The PDK used here is ASAP7 with modified .lib files: the timing, capacitance and power values were changed, while the .lef, .gds and wire RC files are unchanged. All results below are for the modified .lib, and differ from what the original PDK gives.

==> config.mk <==
export PLATFORM = asap7
export DESIGN_NAME = down_counter_borrow
export DESIGN_NICKNAME = d
export VERILOG_FILES = /design/src/rtl/down_counter_borrow.sv
export SDC_FILE = /design/constraint.sdc
export NUM_CORES = 1
export LEC_CHECK = 0
export ABC_AREA = 0
export BUFFER_PORTS_ARGS = -buffer_cell BUFx2_ASAP7_75t_R
export CAP_MARGIN = 25
export CORE_MARGIN = 1
export CORE_UTILIZATION = 30
export CORNER = TC
export DETAILED_ROUTE_END_ITERATION = 10
export SETUP_SLACK_MARGIN = 30.0
export SLEW_MARGIN = 15
export SYNTH_ARGS = -nofsm -noshare
export SYNTH_HDL_FRONTEND = slang
export SYNTH_SLANG_ARGS = --single-unit
export TC_NLDM_LIB_FILES = /design/modified/asap7sc7p5t_AO_RVT_TT_nldm_211120.lib /design/modified/asap7sc7p5t_INVBUF_RVT_TT_nldm_220122.lib /design/modified/asap7sc7p5t_OA_RVT_TT_nldm_211120.lib /design/modified/asap7sc7p5t_SIMPLE_RVT_TT_nldm_211120.lib /design/modified/asap7sc7p5t_SEQ_RVT_TT_nldm_220123.lib
==> constraint.sdc <==
# times in ps, capacitances in fF
create_clock -name clk -period 760 [get_ports clk]
set_input_delay 76 -clock clk [delete_from_list [all_inputs] [get_ports clk]]
set_output_delay 76 -clock clk [all_outputs]
set_load 3 [all_outputs]
==> src/rtl/down_counter_borrow.sv <==
// down_counter_borrow
// ---------------------------------------------------------------------------
// Loadable WIDTH-bit decrementer. It is the subtract-one counterpart of the
// add-one incrementer and serves as a countdown timer or loop counter.
//
// Modes (WRAP parameter):
//   WRAP = 0  one-shot: counting stops at zero and done_o is raised.
//   WRAP = 1  wrap:     0 rolls over to 2^WIDTH-1 and stat_o pulses once.
//
// Ports:
//   clk         clock, rising-edge active
//   rst         asynchronous, active-high reset
//   load_i      synchronous load of load_val_i; this also starts a count
//   load_val_i  value to load (WIDTH bits)
//   en_i        decrement enable; one step per cycle in RUN
//   ack_i       clears done_o and returns the FSM to IDLE
//   count_o     current counter value (registered)
//   stat_o      borrow pulse on a 0 -> max wrap (WRAP = 1 only)
//   done_o      one-shot expiry flag (WRAP = 0 only); held until ack or load
//   busy_o      high while the FSM is in RUN (registered)
//
// Command priority is load > ack > en in every state.
// ---------------------------------------------------------------------------
module down_counter_borrow #(
  parameter int WIDTH = 2,
  parameter int WRAP  = 0
) (
  input  logic             clk,
  input  logic             rst,
  input  logic             load_i,
  input  logic [WIDTH-1:0] load_val_i,
  input  logic             en_i,
  input  logic             ack_i,
  output logic [WIDTH-1:0] count_o,
  output logic             stat_o,
  output logic             done_o,
  output logic             busy_o
);

  localparam bit WrapMode = (WRAP != 0);

  typedef enum logic [1:0] {
    IDLE    = 2'd0,
    RUN     = 2'd1,
    EXPIRED = 2'd2
  } state_t;

  state_t           state_q, state_d;
  logic [WIDTH-1:0] count_q, count_d;
  logic             stat_q,  stat_d;
  logic             done_q,  done_d;
  logic             busy_q,  busy_d;

  logic             countIsZero;
  logic             countIsOne;
  logic             loadIsZero;

  assign countIsZero = (count_q == '0);
  assign countIsOne  = (count_q == WIDTH'(1));
  assign loadIsZero  = (load_val_i == '0);

  // Next-state logic. stat is a single-cycle pulse, so it defaults low and is
  // raised only on the edge that performs a wrap. done is a level signal:
  // only an expiry, an ack or a load can change it.
  always_comb begin
    state_d = state_q;
    count_d = count_q;
    stat_d  = 1'b0;
    done_d  = done_q;

    if (load_i) begin
      count_d = load_val_i;
      // In one-shot mode, loading zero means the count has already expired.
      if (!WrapMode && loadIsZero) begin
        state_d = EXPIRED;
        done_d  = 1'b1;
      end else begin
        state_d = RUN;
        done_d  = 1'b0;
      end
    end else if (ack_i) begin
      state_d = IDLE;
      done_d  = 1'b0;
    end else if (en_i && (state_q == RUN)) begin
      if (countIsZero) begin
        if (WrapMode) begin
          // Borrow: the modulo subtract wraps to all ones.
          count_d = count_q - WIDTH'(1);
          stat_d  = 1'b1;
        end else begin
          state_d = EXPIRED;
          done_d  = 1'b1;
        end
      end else begin
        count_d = count_q - WIDTH'(1);
        // Done is raised on the edge where zero is reached, so it lines up
        // with count reading 0.
        if (!WrapMode && countIsOne) begin
          state_d = EXPIRED;
          done_d  = 1'b1;
        end
      end
    end

    busy_d = (state_d == RUN);
  end

  // State and output registers. Reset clears everything at once, without
  // waiting for a clock edge.
  always_ff @(posedge clk or posedge rst) begin
    if (rst) begin
      state_q <= IDLE;
      count_q <= '0;
      stat_q  <= 1'b0;
      done_q  <= 1'b0;
      busy_q  <= 1'b0;
    end else begin
      state_q <= state_d;
      count_q <= count_d;
      stat_q  <= stat_d;
      done_q  <= done_d;
      busy_q  <= busy_d;
    end
  end

  assign count_o = count_q;
  assign stat_o  = stat_q;
  assign done_o  = done_q;
  assign busy_o  = busy_q;

endmodule

==> asap7_excerpts/config.mk <==
# Excerpt of asap7/config.mk
# The design's config.mk overrides what is set with ?=.
export DONT_USE_CELLS          = *x1p*_ASAP7* *xp*_ASAP7*
export DONT_USE_CELLS          += SDF* ICG*
export IO_PLACER_H             ?= M4
export IO_PLACER_V             ?= M5
export PLACE_DENSITY ?= 0.60
export MIN_ROUTING_LAYER       ?= M2
export MIN_CLK_ROUTING_LAYER   ?= M4
export MAX_ROUTING_LAYER       ?= M7
==> asap7_excerpts/tech.lef <==
# Excerpt of asap7/lef/asap7_tech_1x_201209.lef
LAYER M2
  TYPE ROUTING ;
  DIRECTION HORIZONTAL ;
  WIDTH 0.018 ;
  PITCH 0.045 0.036 ;
END M2
LAYER M3
  TYPE ROUTING ;
  DIRECTION VERTICAL ;
  PITCH 0.036 ;
  WIDTH 0.018 ;
END M3
LAYER M4
  TYPE ROUTING ;
  DIRECTION HORIZONTAL ;
  PITCH 0.048 ;
  WIDTH 0.024 ;
END M4
LAYER M5
  TYPE ROUTING ;
  DIRECTION VERTICAL ;
  PITCH 0.048 ;
  WIDTH 0.024 ;
END M5
LAYER M6
  TYPE ROUTING ;
  DIRECTION HORIZONTAL ;
  PITCH 0.064 ;
  WIDTH 0.032 ;
END M6
LAYER M7
  TYPE ROUTING ;
  DIRECTION VERTICAL ;
  PITCH 0.064 ;
  WIDTH 0.032 ;
  TYPE ROUTING ;
  DIRECTION VERTICAL ;
END M7
# Excerpt of asap7/lef/asap7sc7p5t_28_R_1x_220121a.lef
SITE asap7sc7p5t
  CLASS CORE ;
  SIZE 0.054 BY 0.270 ;
END asap7sc7p5t
==> asap7_excerpts/setRC.tcl <==
# Excerpt of asap7/setRC.tcl
# kohm/um and fF/um, for estimates until the routed wires are extracted.
set_layer_rc -layer M2 -resistance 4.62311E-02 -capacitance 1.84542E-01
set_layer_rc -layer M3 -resistance 3.63251E-02 -capacitance 1.53955E-01
set_layer_rc -layer M4 -resistance 2.03083E-02 -capacitance 1.89434E-01
set_layer_rc -layer M5 -resistance 1.93005E-02 -capacitance 1.71593E-01
set_layer_rc -layer M6 -resistance 1.18619E-02 -capacitance 1.76146E-01
set_layer_rc -layer M7 -resistance 1.25311E-02 -capacitance 1.47030E-01
set_wire_rc -signal -resistance 3.23151E-02 -capacitance 1.73323E-01
set_wire_rc -clock -resistance 5.13971E-02 -capacitance 1.44549E-01
==> asap7_excerpts/modified/cells.lib <==
/* modified .lib: these are not the original PDK's values */
/* Excerpt of the modified library that the flow read. It holds, for a selection of cell families,
   the type with the most instances after synthesis of the first run. It also covers part of the
   worst setup path after layout of the first run. Some of that path's arcs have their delay table,
   with only the index points near the path's slews and loads. Further tables are examples, with
   their first few index points only. Units and nominal conditions, the same in each file, are given
   once. Other cells, attributes and tables are omitted. */
/* /design/modified/asap7sc7p5t_AO_RVT_TT_nldm_211120.lib (modified) */
library (asap7sc7p5t_AO_RVT_TT_nldm_211120) {
  delay_model : table_lookup;
  capacitive_load_unit (1,ff);
  leakage_power_unit : "1pW";
  time_unit : "1ps";
  voltage_unit : "1V";
  nom_voltage : 0.7;
  lu_table_template (delay_template_7x7_x1) {
    variable_1 : input_net_transition;
    variable_2 : total_output_net_capacitance;
  }
  cell (AOI211x1_ASAP7_75t_R) {
    area : 0.17496;
    leakage_power () {
      value : 157.271;
    }
    pin (Y) {
      direction : output;
      function : "(!A1 * !B * !C) + (!A2 * !B * !C)";
      timing () {
        related_pin : "A1";
        timing_sense : negative_unate;
        timing_type : combinational;
        cell_rise (delay_template_7x7_x1) {
          index_1 ("5, 10");
          index_2 ("0.72, 1.44, 2.88");
          values ( \
            "20.9905, 27.6206, 40.8073", \
            "23.0492, 29.6972, 42.9074" \
          );
        }
      }
    }
    pin (A1) {
      direction : input;
      capacitance : 0.698149;
    }
    pin (A2) {
      direction : input;
      capacitance : 0.769299;
    }
    pin (B) {
      direction : input;
      capacitance : 0.748571;
    }
    pin (C) {
      direction : input;
      capacitance : 0.819561;
    }
  }
}
/* /design/modified/asap7sc7p5t_INVBUF_RVT_TT_nldm_220122.lib (modified) */
library (asap7sc7p5t_INVBUF_RVT_TT_nldm_211120) {
  lu_table_template (delay_template_7x7_x1) {
    variable_1 : input_net_transition;
    variable_2 : total_output_net_capacitance;
  }
  power_lut_template (power_template_7x7_x1) {
    variable_1 : input_transition_time;
    variable_2 : total_output_net_capacitance;
  }
  cell (BUFx2_ASAP7_75t_R) {
    area : 0.0729;
    pin (Y) {
      direction : output;
      function : "A";
      timing () {
        related_pin : "A";
        timing_sense : positive_unate;
        timing_type : combinational;
        cell_rise (delay_template_7x7_x1) {
          index_1 ("10, 20, 40");
          index_2 ("2.88, 5.76, 11.52");
          values ( \
            "35.335, 45.1256, 63.4226", \
            "40.5689, 50.1408, 68.4334", \
            "49.3536, 59.0254, 77.3963" \
          );
        }
      }
    }
    pin (A) {
      direction : input;
      capacitance : 0.609078;
    }
  }
  cell (BUFx3_ASAP7_75t_R) {
    area : 0.08748;
    leakage_power () {
      value : 202.59;
    }
    pin (Y) {
      direction : output;
      function : "A";
    }
    pin (A) {
      direction : input;
      capacitance : 0.717733;
    }
  }
  cell (INVx1_ASAP7_75t_R) {
    area : 0.04374;
    leakage_power () {
      value : 57.8094;
    }
    pin (Y) {
      direction : output;
      function : "!A";
      internal_power () {
        related_pin : "A";
        rise_power (power_template_7x7_x1) {
          index_1 ("5, 10");
          index_2 ("0.72, 1.44, 2.88");
          values ( \
            "0.0984766, 0.101053, 0.102794", \
            "0.094152, 0.0965828, 0.0973272" \
          );
        }
      }
    }
    pin (A) {
      direction : input;
      capacitance : 0.595131;
    }
  }
  cell (INVx4_ASAP7_75t_R) {
    area : 0.08748;
    pin (Y) {
      direction : output;
      function : "!A";
      timing () {
        related_pin : "A";
        timing_sense : negative_unate;
        timing_type : combinational;
        cell_rise (delay_template_7x7_x1) {
          index_1 ("80, 160");
          index_2 ("2.88, 5.76");
          values ( \
            "27.1794, 36.879", \
            "36.6476, 50.213" \
          );
        }
      }
    }
    pin (A) {
      direction : input;
      capacitance : 2.24299;
    }
  }
}
/* /design/modified/asap7sc7p5t_OA_RVT_TT_nldm_211120.lib (modified) */
library (asap7sc7p5t_OA_RVT_TT_nldm_211120) {
  lu_table_template (delay_template_7x7_x1) {
    variable_1 : input_net_transition;
    variable_2 : total_output_net_capacitance;
  }
  power_lut_template (power_template_7x7_x1) {
    variable_1 : input_transition_time;
    variable_2 : total_output_net_capacitance;
  }
  cell (OAI21x1_ASAP7_75t_R) {
    area : 0.11664;
    leakage_power () {
      value : 155.494;
    }
    pin (Y) {
      direction : output;
      function : "(!A1 * !A2) + (!B)";
      timing () {
        related_pin : "A1";
        timing_sense : negative_unate;
        timing_type : combinational;
        cell_rise (delay_template_7x7_x1) {
          index_1 ("5, 10");
          index_2 ("0.72, 1.44, 2.88");
          values ( \
            "14.1543, 18.0585, 25.807", \
            "16.2326, 20.176, 27.9733" \
          );
        }
      }
      internal_power () {
        related_pin : "B";
        when : "(!A1 * A2)";
        rise_power (power_template_7x7_x1) {
          index_1 ("5, 10, 20");
          index_2 ("0.72, 1.44, 2.88");
          values ( \
            "0.241411, 0.244004, 0.248171", \
            "0.23438, 0.239075, 0.240782", \
            "0.231324, 0.232696, 0.23811" \
          );
        }
      }
    }
    pin (A1) {
      direction : input;
      capacitance : 1.22364;
    }
    pin (A2) {
      direction : input;
      capacitance : 1.04775;
    }
    pin (B) {
      direction : input;
      capacitance : 1.37576;
    }
  }
}
/* /design/modified/asap7sc7p5t_SIMPLE_RVT_TT_nldm_211120.lib (modified) */
library (asap7sc7p5t_SIMPLE_RVT_TT_nldm_211120) {
  lu_table_template (delay_template_7x7_x1) {
    variable_1 : input_net_transition;
    variable_2 : total_output_net_capacitance;
  }
  cell (AND4x1_ASAP7_75t_R) {
    area : 0.10206;
    leakage_power () {
      value : 161.224;
    }
    pin (Y) {
      direction : output;
      function : "(A * B * C * D)";
      timing () {
        related_pin : "A";
        timing_sense : positive_unate;
        timing_type : combinational;
        cell_rise (delay_template_7x7_x1) {
          index_1 ("5, 10");
          index_2 ("0.72, 1.44, 2.88");
          values ( \
            "28.7937, 33.3036, 40.9355", \
            "30.0278, 34.5763, 42.1519" \
          );
        }
      }
    }
    pin (A) {
      direction : input;
      capacitance : 0.64219;
    }
    pin (B) {
      direction : input;
      capacitance : 0.596723;
    }
    pin (C) {
      direction : input;
      capacitance : 0.593248;
    }
    pin (D) {
      direction : input;
      capacitance : 0.613201;
    }
  }
  cell (NAND2x1_ASAP7_75t_R) {
    area : 0.08748;
    leakage_power () {
      value : 113.132;
    }
    pin (Y) {
      direction : output;
      function : "(!A) + (!B)";
      timing () {
        related_pin : "A";
        timing_sense : negative_unate;
        timing_type : combinational;
        cell_rise (delay_template_7x7_x1) {
          index_1 ("5, 10");
          index_2 ("0.72, 1.44, 2.88");
          values ( \
            "11.4148, 14.6754, 21.0351", \
            "13.3018, 16.6694, 23.0078" \
          );
        }
      }
    }
    pin (A) {
      direction : input;
      capacitance : 0.901067;
    }
    pin (B) {
      direction : input;
      capacitance : 0.901201;
    }
  }
  cell (NOR2x1_ASAP7_75t_R) {
    area : 0.08748;
    leakage_power () {
      value : 91.9103;
    }
    pin (Y) {
      direction : output;
      function : "(!A * !B)";
      timing () {
        related_pin : "A";
        timing_sense : negative_unate;
        timing_type : combinational;
        cell_rise (delay_template_7x7_x1) {
          index_1 ("5, 10, 20");
          index_2 ("0.72, 1.44");
          values ( \
            "10.0658, 13.1087", \
            "11.6966, 14.7635", \
            "14.2857, 17.6984" \
          );
        }
      }
    }
    pin (A) {
      direction : input;
      capacitance : 1.0314;
    }
    pin (B) {
      direction : input;
      capacitance : 1.0477;
    }
  }
  cell (OR3x1_ASAP7_75t_R) {
    area : 0.08748;
    leakage_power () {
      value : 206.464;
    }
    pin (Y) {
      direction : output;
      function : "(A) + (B) + (C)";
      timing () {
        related_pin : "A";
        timing_sense : positive_unate;
        timing_type : combinational;
        cell_rise (delay_template_7x7_x1) {
          index_1 ("5, 10, 20");
          index_2 ("0.72, 1.44");
          values ( \
            "14.3691, 17.6742", \
            "16.1788, 19.4777", \
            "19.2838, 22.5907" \
          );
        }
      }
    }
    pin (A) {
      direction : input;
      capacitance : 0.496868;
    }
    pin (B) {
      direction : input;
      capacitance : 0.464572;
    }
    pin (C) {
      direction : input;
      capacitance : 0.464812;
    }
  }
  cell (TIEHIx1_ASAP7_75t_R) {
    area : 0.04374;
    leakage_power () {
      value : 0.850528;
    }
    pin (H) {
      direction : output;
      function : "1";
    }
  }
}
/* /design/modified/asap7sc7p5t_SEQ_RVT_TT_nldm_220123.lib (modified) */
library (asap7sc7p5t_SEQ_RVT_TT_nldm_220123) {
  lu_table_template (delay_template_7x7) {
    variable_1 : input_net_transition;
    variable_2 : total_output_net_capacitance;
  }
  power_lut_template (passive_power_template_7x1) {
    variable_1 : input_transition_time;
  }
  cell (DFFASRHQNx1_ASAP7_75t_R) {
    area : 0.37908;
    leakage_power () {
      value : 406.863;
    }
    pin (QN) {
      direction : output;
      function : "IQN";
      timing () {
        related_pin : "CLK";
        timing_sense : non_unate;
        timing_type : rising_edge;
        cell_fall (delay_template_7x7) {
          index_1 ("10, 20, 40");
          index_2 ("2.88, 5.76, 11.52");
          values ( \
            "126.86, 151.569, 191.349", \
            "133.043, 157.757, 197.541", \
            "143.472, 168.193, 208.005" \
          );
        }
      }
    }
    pin (CLK) {
      direction : input;
      capacitance : 0.393464;
      internal_power () {
        when : "(!D * !RESETN * !SETN * !QN)";
        rise_power (passive_power_template_7x1) {
          index_1 ("5, 10, 20");
          values ( \
            "0.144188, 0.142618, 0.139983" \
          );
        }
      }
    }
    pin (D) {
      direction : input;
      capacitance : 0.477427;
    }
    pin (RESETN) {
      direction : input;
      capacitance : 0.628821;
    }
    pin (SETN) {
      direction : input;
      capacitance : 0.917532;
    }
    ff (IQN,IQNN) {
      clear : "!SETN";
      clocked_on : "CLK";
      next_state : "!D";
      preset : "!RESETN";
    }
  }
}
The following results are with the modified .lib, not the original.
### The excerpt's cells in the synthesized netlist of the first run

Instances and area
* INVx1: count 7, total area 0.306 um^2
* DFFASRHQNx1: count 6, total area 2.274 um^2
* OAI21x1: count 5, total area 0.583 um^2
* AND4x1: count 2, total area 0.204 um^2
* NAND2x1: count 2, total area 0.175 um^2
* NOR2x1: count 2, total area 0.175 um^2
* OR3x1: count 2, total area 0.175 um^2
* AOI211x1: count 1, total area 0.175 um^2
* BUFx3: count 1, total area 0.087 um^2
* INVx4: count 1, total area 0.087 um^2
* BUFx2: count 1, total area 0.073 um^2
* TIEHIx1: count 1, total area 0.044 um^2
* types not in the excerpt (8): count 8, total area 0.729 um^2
* all cells: count 39, total area 5.088 um^2

### Cell delays on the worst setup path of the routed design of the first run

Extracted parasitics: loads include the wires, and delays are computed at the effective capacitance, not at the whole load.

* path type: register to output
* clock arrival at the launching flip-flop: 61.4 ps

Arcs
* DFFASRHQNx1: arc CLK -> QN, transitions rise -> fall, wire delay to the input 0.0 ps, input transition 20.5 ps, load 5.80 fF, cell delay 158.1 ps
* INVx4: arc A -> Y, transitions fall -> rise, wire delay to the input 0.1 ps, input transition 106.3 ps, load 1.69 fF, cell delay 25.7 ps
* BUFx2: arc A -> Y, transitions rise -> rise, wire delay to the input 0.3 ps, input transition 30.5 ps, load 3.29 fF, cell delay 46.4 ps

* data arrival time: 292.4 ps
* data required time: 684.0 ps
* setup slack: 391.6 ps

The following results are with the modified .lib, not the original.
==> results of run 1 <==
[worst paths after layout]
path                       slack (ps)          start         end
min in group clk                   50  load_val_i[1]  count_o[1]
max in group asynchronous         725            rst      done_o
setup / recovery                  392     count_o[1]  count_o[1]
hold reg to reg                   123         done_o      done_o
setup reg to reg                  451     state_q[0]  count_o[0]
hold / removal                      4            rst  count_o[0]
[cells by family (layout without fill, tap and decap cells)]
family	count (synthesis)	after routing
compound gates	9	9
buf+inv	11	22
other cells	2	7
simple gates	11	11
flops	6	6
[through the flow]
stage	setup WS [ps]	cell area (um^2)
after floorplan	433	5.31
after global placement	445	6.69
after detailed placement	442	6.69
after CTS	392	6.91
after global routing	385	6.91
final	392	6.91
[layout by cell type, fill, tap and decap left out]
cell type / n
OA21x2: 1
NAND2x1: 2
AND4x1: 2
INVx1: 7
AOI211x1: 1
INVx2: 1
NOR2x1: 2
AND4x2: 1
TIELOx1: 1
BUFx2: 13
OR3x1: 2
AO21x1: 1
DFFASRHQNx1: 6
OAI21x1: 5
AND3x1: 1
AO221x1: 1
TIEHIx1: 6
INVx4: 1
OR2x2: 1
[power by group]
group / leakage (nW) / total [mW] / switching [mW] / internal (mW)
clock: 0.203 / 0.00549 / 0.00320 / 0.00229
combinational: 3.42 / 0.00473 / 0.00315 / 0.00158
sequential: 1.42 / 0.00534 / 0.00106 / 0.00428
total: 5.04 / 0.0156 / 0.00741 / 0.00814
[area by class of cell]
cell class / count / share of cell area
multi-input combinational: 20 / 0.306
tie: 7 / 0.0443
clock buffer: 3 / 0.0316
timing repair buffer: 10 / 0.105
sequential: 6 / 0.329
tap: 28 / 0.118
inverter: 9 / 0.0654
[registers in the layout (all words and copies together), names as in the netlist]
name     flops
busy_o       1
done_o       1
state_q      2
count_o      2
[layer usage]
layer	vias up	track usage	routed length [um]
M5	0	0.0303	5
M2	208	0.0699	36
M4	3	0.0307	13
M3	31	0.0594	39
M1	150	-	-
M7	-	0	0
M6	0	0	0
[critical path, cell delays in order, from the launching register on]
cell	delay (ps)
DFFASRHQNx1	158
INVx4	26
BUFx2	46
==> metrics, run 1 <==
status completed; Worst slew margin 0.626; Placer Congestion 0.481; Reg area 2.27 um^2; RSZ-0062 raised after global routing no; Final HPWL DP 73.9 um; Peak VDD IR 385 uV; final hold violation count 0; maxcap violations 0; Final period util 0.485; I/O Pins 12; final WL 95 um; multi-input logic area 2.11 um^2; worst min path class primary input to asynchronous set/reset pin; via count 392; ant diodes 0; static leakage 5.04 nW; crit end category primary output; CP arrival 292 ps; largest net degree at the start of global routing 8; WP data required 684 ps; setup violators final 0; Seq/Total Area, Yosys 0.447; Avg WL per Cell 1.14 um; Placed Cells 80; Yosys reg bits 6; simple-gate share of the synthesized area 0.201; first-pass GRT wire length 159 um; worst skew pair latency 61 ps; R2R depth 4; global route overflow 0; fillcell total 93; worst-path fanout max 5; post-layout power 15.6 uW; top cells by count, synth 7 x INVx1, 6 x DFFASRHQNx1, 5 x OAI21x1; main combinational cell family by area after synthesis compound AO/OA/AOI/OAI gates; Slew Limit Fails 0; drt pass-1 iters 2; Worst Tran Pin Value 120 ps; TritonCTS Buffers 3; Finished Core Util 0.451; WHS 3.71 ps; Cell variety after synth 20; fin nets 64; Post-Route Setup TNS 0 ps; Initial DRC Count 3; area share of fa/ha/maj cells after synthesis 0; Mapped Cells 39; die area 37.4 um^2; Synth Cell Area 5.09 um^2; P&R area growth vs syn 35.8%; XOR/XNOR Fraction of Synth Area 0; ys async rst share 1.00; synth warn 1; Compound-Gate Fraction of Synth Area 0.215; Synth top area share 0.447; Top FF cell, synth DFFASRHQNx1; Post-route DRC 0; DIE WIDTH 6.12 um; Worst Skew 4.12 ps; final cell count without fillers 83; vias in the first global route 361; Total GRT Usage 0.0376; row cnt 14; Die Height 6.12 um; Initial Utilization 0.332; CTS Root Cell BUFx2; CTS tree done; Max Fclk 2710 MHz; Avg Cell Area, Syn 0.130 um^2; largest area contributor in the netlist DFFASRHQNx1; post_cts resized 0; kind of critical path register to primary output; core area 15.3 um^2; ANT nets after route 0; hold buffer count at cts 0; clock slew at reported path FFs 20 ps; startpoint types register; I/O Buffers 10; Max Root-Sink Buffers 2; crit path time final 368 ps; Power Density 2250 mW/mm^2; count leader, synth INVx1; setup repair bufs after CTS 0; H-Tree Depth 1; Area contributors post-synth DFFASRHQNx1 45%, OAI21x1 11%, INVx1 6.0%; clock sinks 6; vias per std cell 4.72; share of layout cells above drive strength 1 0.327
(Power assumes the default switching activity.)
==> run 2, diff against run 1 <==
--- a/config.mk
+++ b/config.mk
@@ -5,7 +5,7 @@
 export SDC_FILE = /design/constraint.sdc
 export NUM_CORES = 1
 export LEC_CHECK = 0
-export ABC_AREA = 0
+export ABC_AREA = 1
 export BUFFER_PORTS_ARGS = -buffer_cell BUFx2_ASAP7_75t_R
 export CAP_MARGIN = 25
 export CORE_MARGIN = 1
==> constraint.sdc (replaced) <==
# times in ps, capacitances in fF
create_clock -name clk -period 330 [get_ports clk]
set_input_delay 33 -clock clk [delete_from_list [all_inputs] [get_ports clk]]
set_output_delay 33 -clock clk [all_outputs]
set_load 3 [all_outputs]
The following results are with the modified .lib, not the original.
==> run 2 against run 1 <==
Count of clock-buffer cells in the layout stayed put. Sequential power is 130% higher. Total power grew to 2.9 times the previous value.
==> metrics, run 2 <==
status completed (unchanged); CP max stage cell DFFASRHQNx1 (unchanged); worst r2r src state_q[1] (was state_q[0]); Worst slew margin 0.669 (was 0.626); Avg WL per Cell 0.871 um (was 1.14 um); routed length on M2 26 um (was 36 um); crit path time final 308 ps; Final HPWL DP 79.3 um (was 73.9 um); clock slew at reported path FFs 18 ps (was 20 ps); worst-path fanout max 3 (was 5); vias in the first global route 457 (was 361); worst flop-to-flop path endpoint count_o[1] (was count_o[0]); startpoint types register (unchanged); Post-Route Setup TNS 0 ps (unchanged); top cells by count, synth 6 x DFFASRHQNx1, 5 x INVx1, 5 x NAND2x1 (was 7 x INVx1, 6 x DFFASRHQNx1, 5 x OAI21x1); I/O Buffers 10 (unchanged); Finished Cell Area 9.00 um^2 (was 6.91 um^2); kind of critical path register to primary output (unchanged); ant diodes 0 (unchanged); M3 wire len 49 um (was 39 um); vias per std cell 4.10 (was 4.72); M4 wire len 3 um (was 13 um); Sw Share 0.487 (was 0.477); reg2reg setup slack 29 ps (was 451 ps); min-delay src load_val_i[1]; ys async rst share 1.00 (unchanged); Worst Skew 2.76 ps (was 4.12 ps); Seq/Total Area, Yosys 0.357 (was 0.447); share of layout cells above drive strength 1 0.536 (was 0.327); Post-route DRC 0 (unchanged); Peak VDD IR 912 uV (was 385 uV); Max Fclk 3250 MHz; Area contributors post-synth DFFASRHQNx1 36%, NOR2x2 9.2%, NAND2x1 6.9% (was DFFASRHQNx1 45%, OAI21x1 11%, INVx1 6.0%); clock sinks 6 (unchanged); CTS Root Cell BUFx2 (unchanged); H-Tree Depth 1 (unchanged); sw power 21.7 uW (was 7.41 uW); static leakage 7.16 nW (was 5.04 nW); Cell variety after synth 19 (was 20); Yosys reg bits 6 (unchanged); most frequent cells in the layout 13 x BUFx2, 6 x DFFASRHQNx1, 6 x TIEHIx1, 5 x NAND2x1, 5 x BUFx3 (was 13 x BUFx2, 7 x INVx1, 6 x DFFASRHQNx1, 6 x TIEHIx1, 5 x OAI21x1); final WL 88 um (was 95 um); Total GRT Usage 0.0295 (was 0.0376); Initial DRC Count 6 (was 3); Comb power frac 0.455 (was 0.304); CP delay by family, top flip-flops (unchanged); drt pass-1 iters 2 (unchanged); setup violators final 0 (unchanged); Mapped Cells 46 (was 39); via count 414 (was 392); R2R depth 6 (was 4); most common cell after layout, fill and taps aside BUFx2 (unchanged); Avg Cell Area, Syn 0.139 um^2 (was 0.130 um^2); fin nets 78 (was 64); highest metal used M5 (unchanged); Cell Int Power 22.8 uW (was 8.14 uW); Die Height 6.61 um (was 6.12 um); die area 43.7 um^2 (was 37.4 um^2); Hold Crit Depth 4; Worst Tran Pin Value 106 ps (was 120 ps); Placer Congestion 0.480 (was 0.481); first-pass GRT wire length 154 um (was 159 um); RSZ-0062 raised after global routing yes (was no); core area 19.6 um^2 (was 15.3 um^2); worst min path class primary input to register (was primary input to asynchronous set/reset pin); Final period util 0.932; fillcell total 108 (was 93); CTS tree done (unchanged); largest area contributor in the netlist DFFASRHQNx1 (unchanged); I/O Pins 12 (unchanged); P&R area growth vs syn 41.2% (was 35.8%); Initial Utilization 0.325 (was 0.332); largest net degree at the start of global routing 7 (was 8); worst skew pair latency 60 ps (was 61 ps); count leader, synth DFFASRHQNx1 (was INVx1); WP data required 297 ps (was 684 ps); Largest stage delay, worst path 137 ps (was 158 ps); Reg power frac 0.275 (was 0.343); post-layout power 44.5 uW (was 15.6 uW); Slew Limit Fails 0 (unchanged); DIE WIDTH 6.61 um (was 6.12 um); Synth Cell Area 6.37 um^2 (was 5.09 um^2); CP arrival 275 ps (was 292 ps); crit end category primary output (unchanged); synth warn 1 (unchanged); row cnt 16 (was 14); WHS 19.4 ps (was 3.71 ps); final hold violation count 0 (unchanged); global route overflow 0 (unchanged); Power Density 4950 mW/mm^2 (was 2250 mW/mm^2); ANT nets after route 0 (unchanged); Post-DP Area 8.12 um^2 (was 6.69 um^2); clock network power share 0.270 (was 0.353); Crit path buffers/inverters 2 (unchanged); Synth top area share 0.357 (was 0.447); Top FF cell, synth DFFASRHQNx1 (unchanged); maxcap violations 0 (unchanged); Hold Crit Endpoint count_o[1]; TritonCTS Buffers 3 (unchanged); Max Root-Sink Buffers 2 (unchanged); critical-path cell list INVx3 > BUFx6f (was INVx4 > BUFx2)
==> run 2: final cells by class <==
class | count | area, um^2 | area share
Clock buffer | 3 | 0.219 | 0.0243
Inverter | 7 | 0.365 | 0.0405
Multi-Input combinational cell | 29 | 3.44 | 0.382
Sequential cell | 6 | 2.27 | 0.253
Tap cell | 32 | 0.933 | 0.104
Tie cell | 7 | 0.306 | 0.0340
Timing Repair Buffer | 17 | 1.46 | 0.162
==> run 2: kinds of logic after synthesis <==
logic type	count (synthesis)	synth area share
AOI/OAI and AO/OA	4	0.0686
buffers and inverters	9	0.0892
DFF	6	0.357
other	2	0.0137
and+or+nand+nor	25	0.471
==> run 2: per-layer routing <==
layer | vias to the layer above | GRT usage
M3 | 16 | 0.0644
M5 | 0 | 0.0281
M2 | 214 | 0.0398
M4 | 12 | 0.0127
M7 | - | 0
M6 | 0 | 0
M1 | 172 | -
==> run 2: power by group through the flow <==
stage	Clock, mW	Sequential, mW	Combinational (mW)
after floorplan	0	0.0130	0.0132
after global placement	0	0.0127	0.0171
after detailed placement	0	0.0127	0.0172
after CTS	0.0123	0.0123	0.0205
after global routing	0.0134	0.0124	0.0214
final	0.0120	0.0122	0.0203
==> run 2: worst max path at each step <==
stage | end | depth (start not counted) | from | slack (ps)
after floorplan | state_q[0] | 5 | count_o[1] | 24
after global placement | count_o[1] | 6 | state_q[1] | 19
after detailed placement | count_o[1] | 6 | state_q[1] | 17
after CTS | count_o[1] | 2 | count_o[1] | 20
after global routing | count_o[1] | 2 | count_o[1] | 11
final | count_o[1] | 2 | count_o[1] | 22
==> run 2: what timing repair did <==
action | in CTS | in global routing
hold buffers | 2 | 0
setup endpoints to repair | 6 | 6
setup buffers | 4 | 0
gates resized for setup | 6 | 0
endpoints found under the hold margin | 6 | 0
pin swaps | 0 | 1
==> run 2: per-stage QoR <==
step	utilization	cells	worst slack, ps
2_1_floorplan	-	51	24.4
3_3_place_gp	0.414	92	19.4
3_5_place_dp	0.414	92	17.4
4_1_cts	0.459	101	19.5
5_1_grt	0.459	101	10.6
6_report	0.459	101	22.5
==> run 2: worst reg2reg max path: cells and delay by family, from the launching register on <==
family	cells	stage delay (ps)
flip-flops	1	129
AND/OR/NAND/NOR	6	140
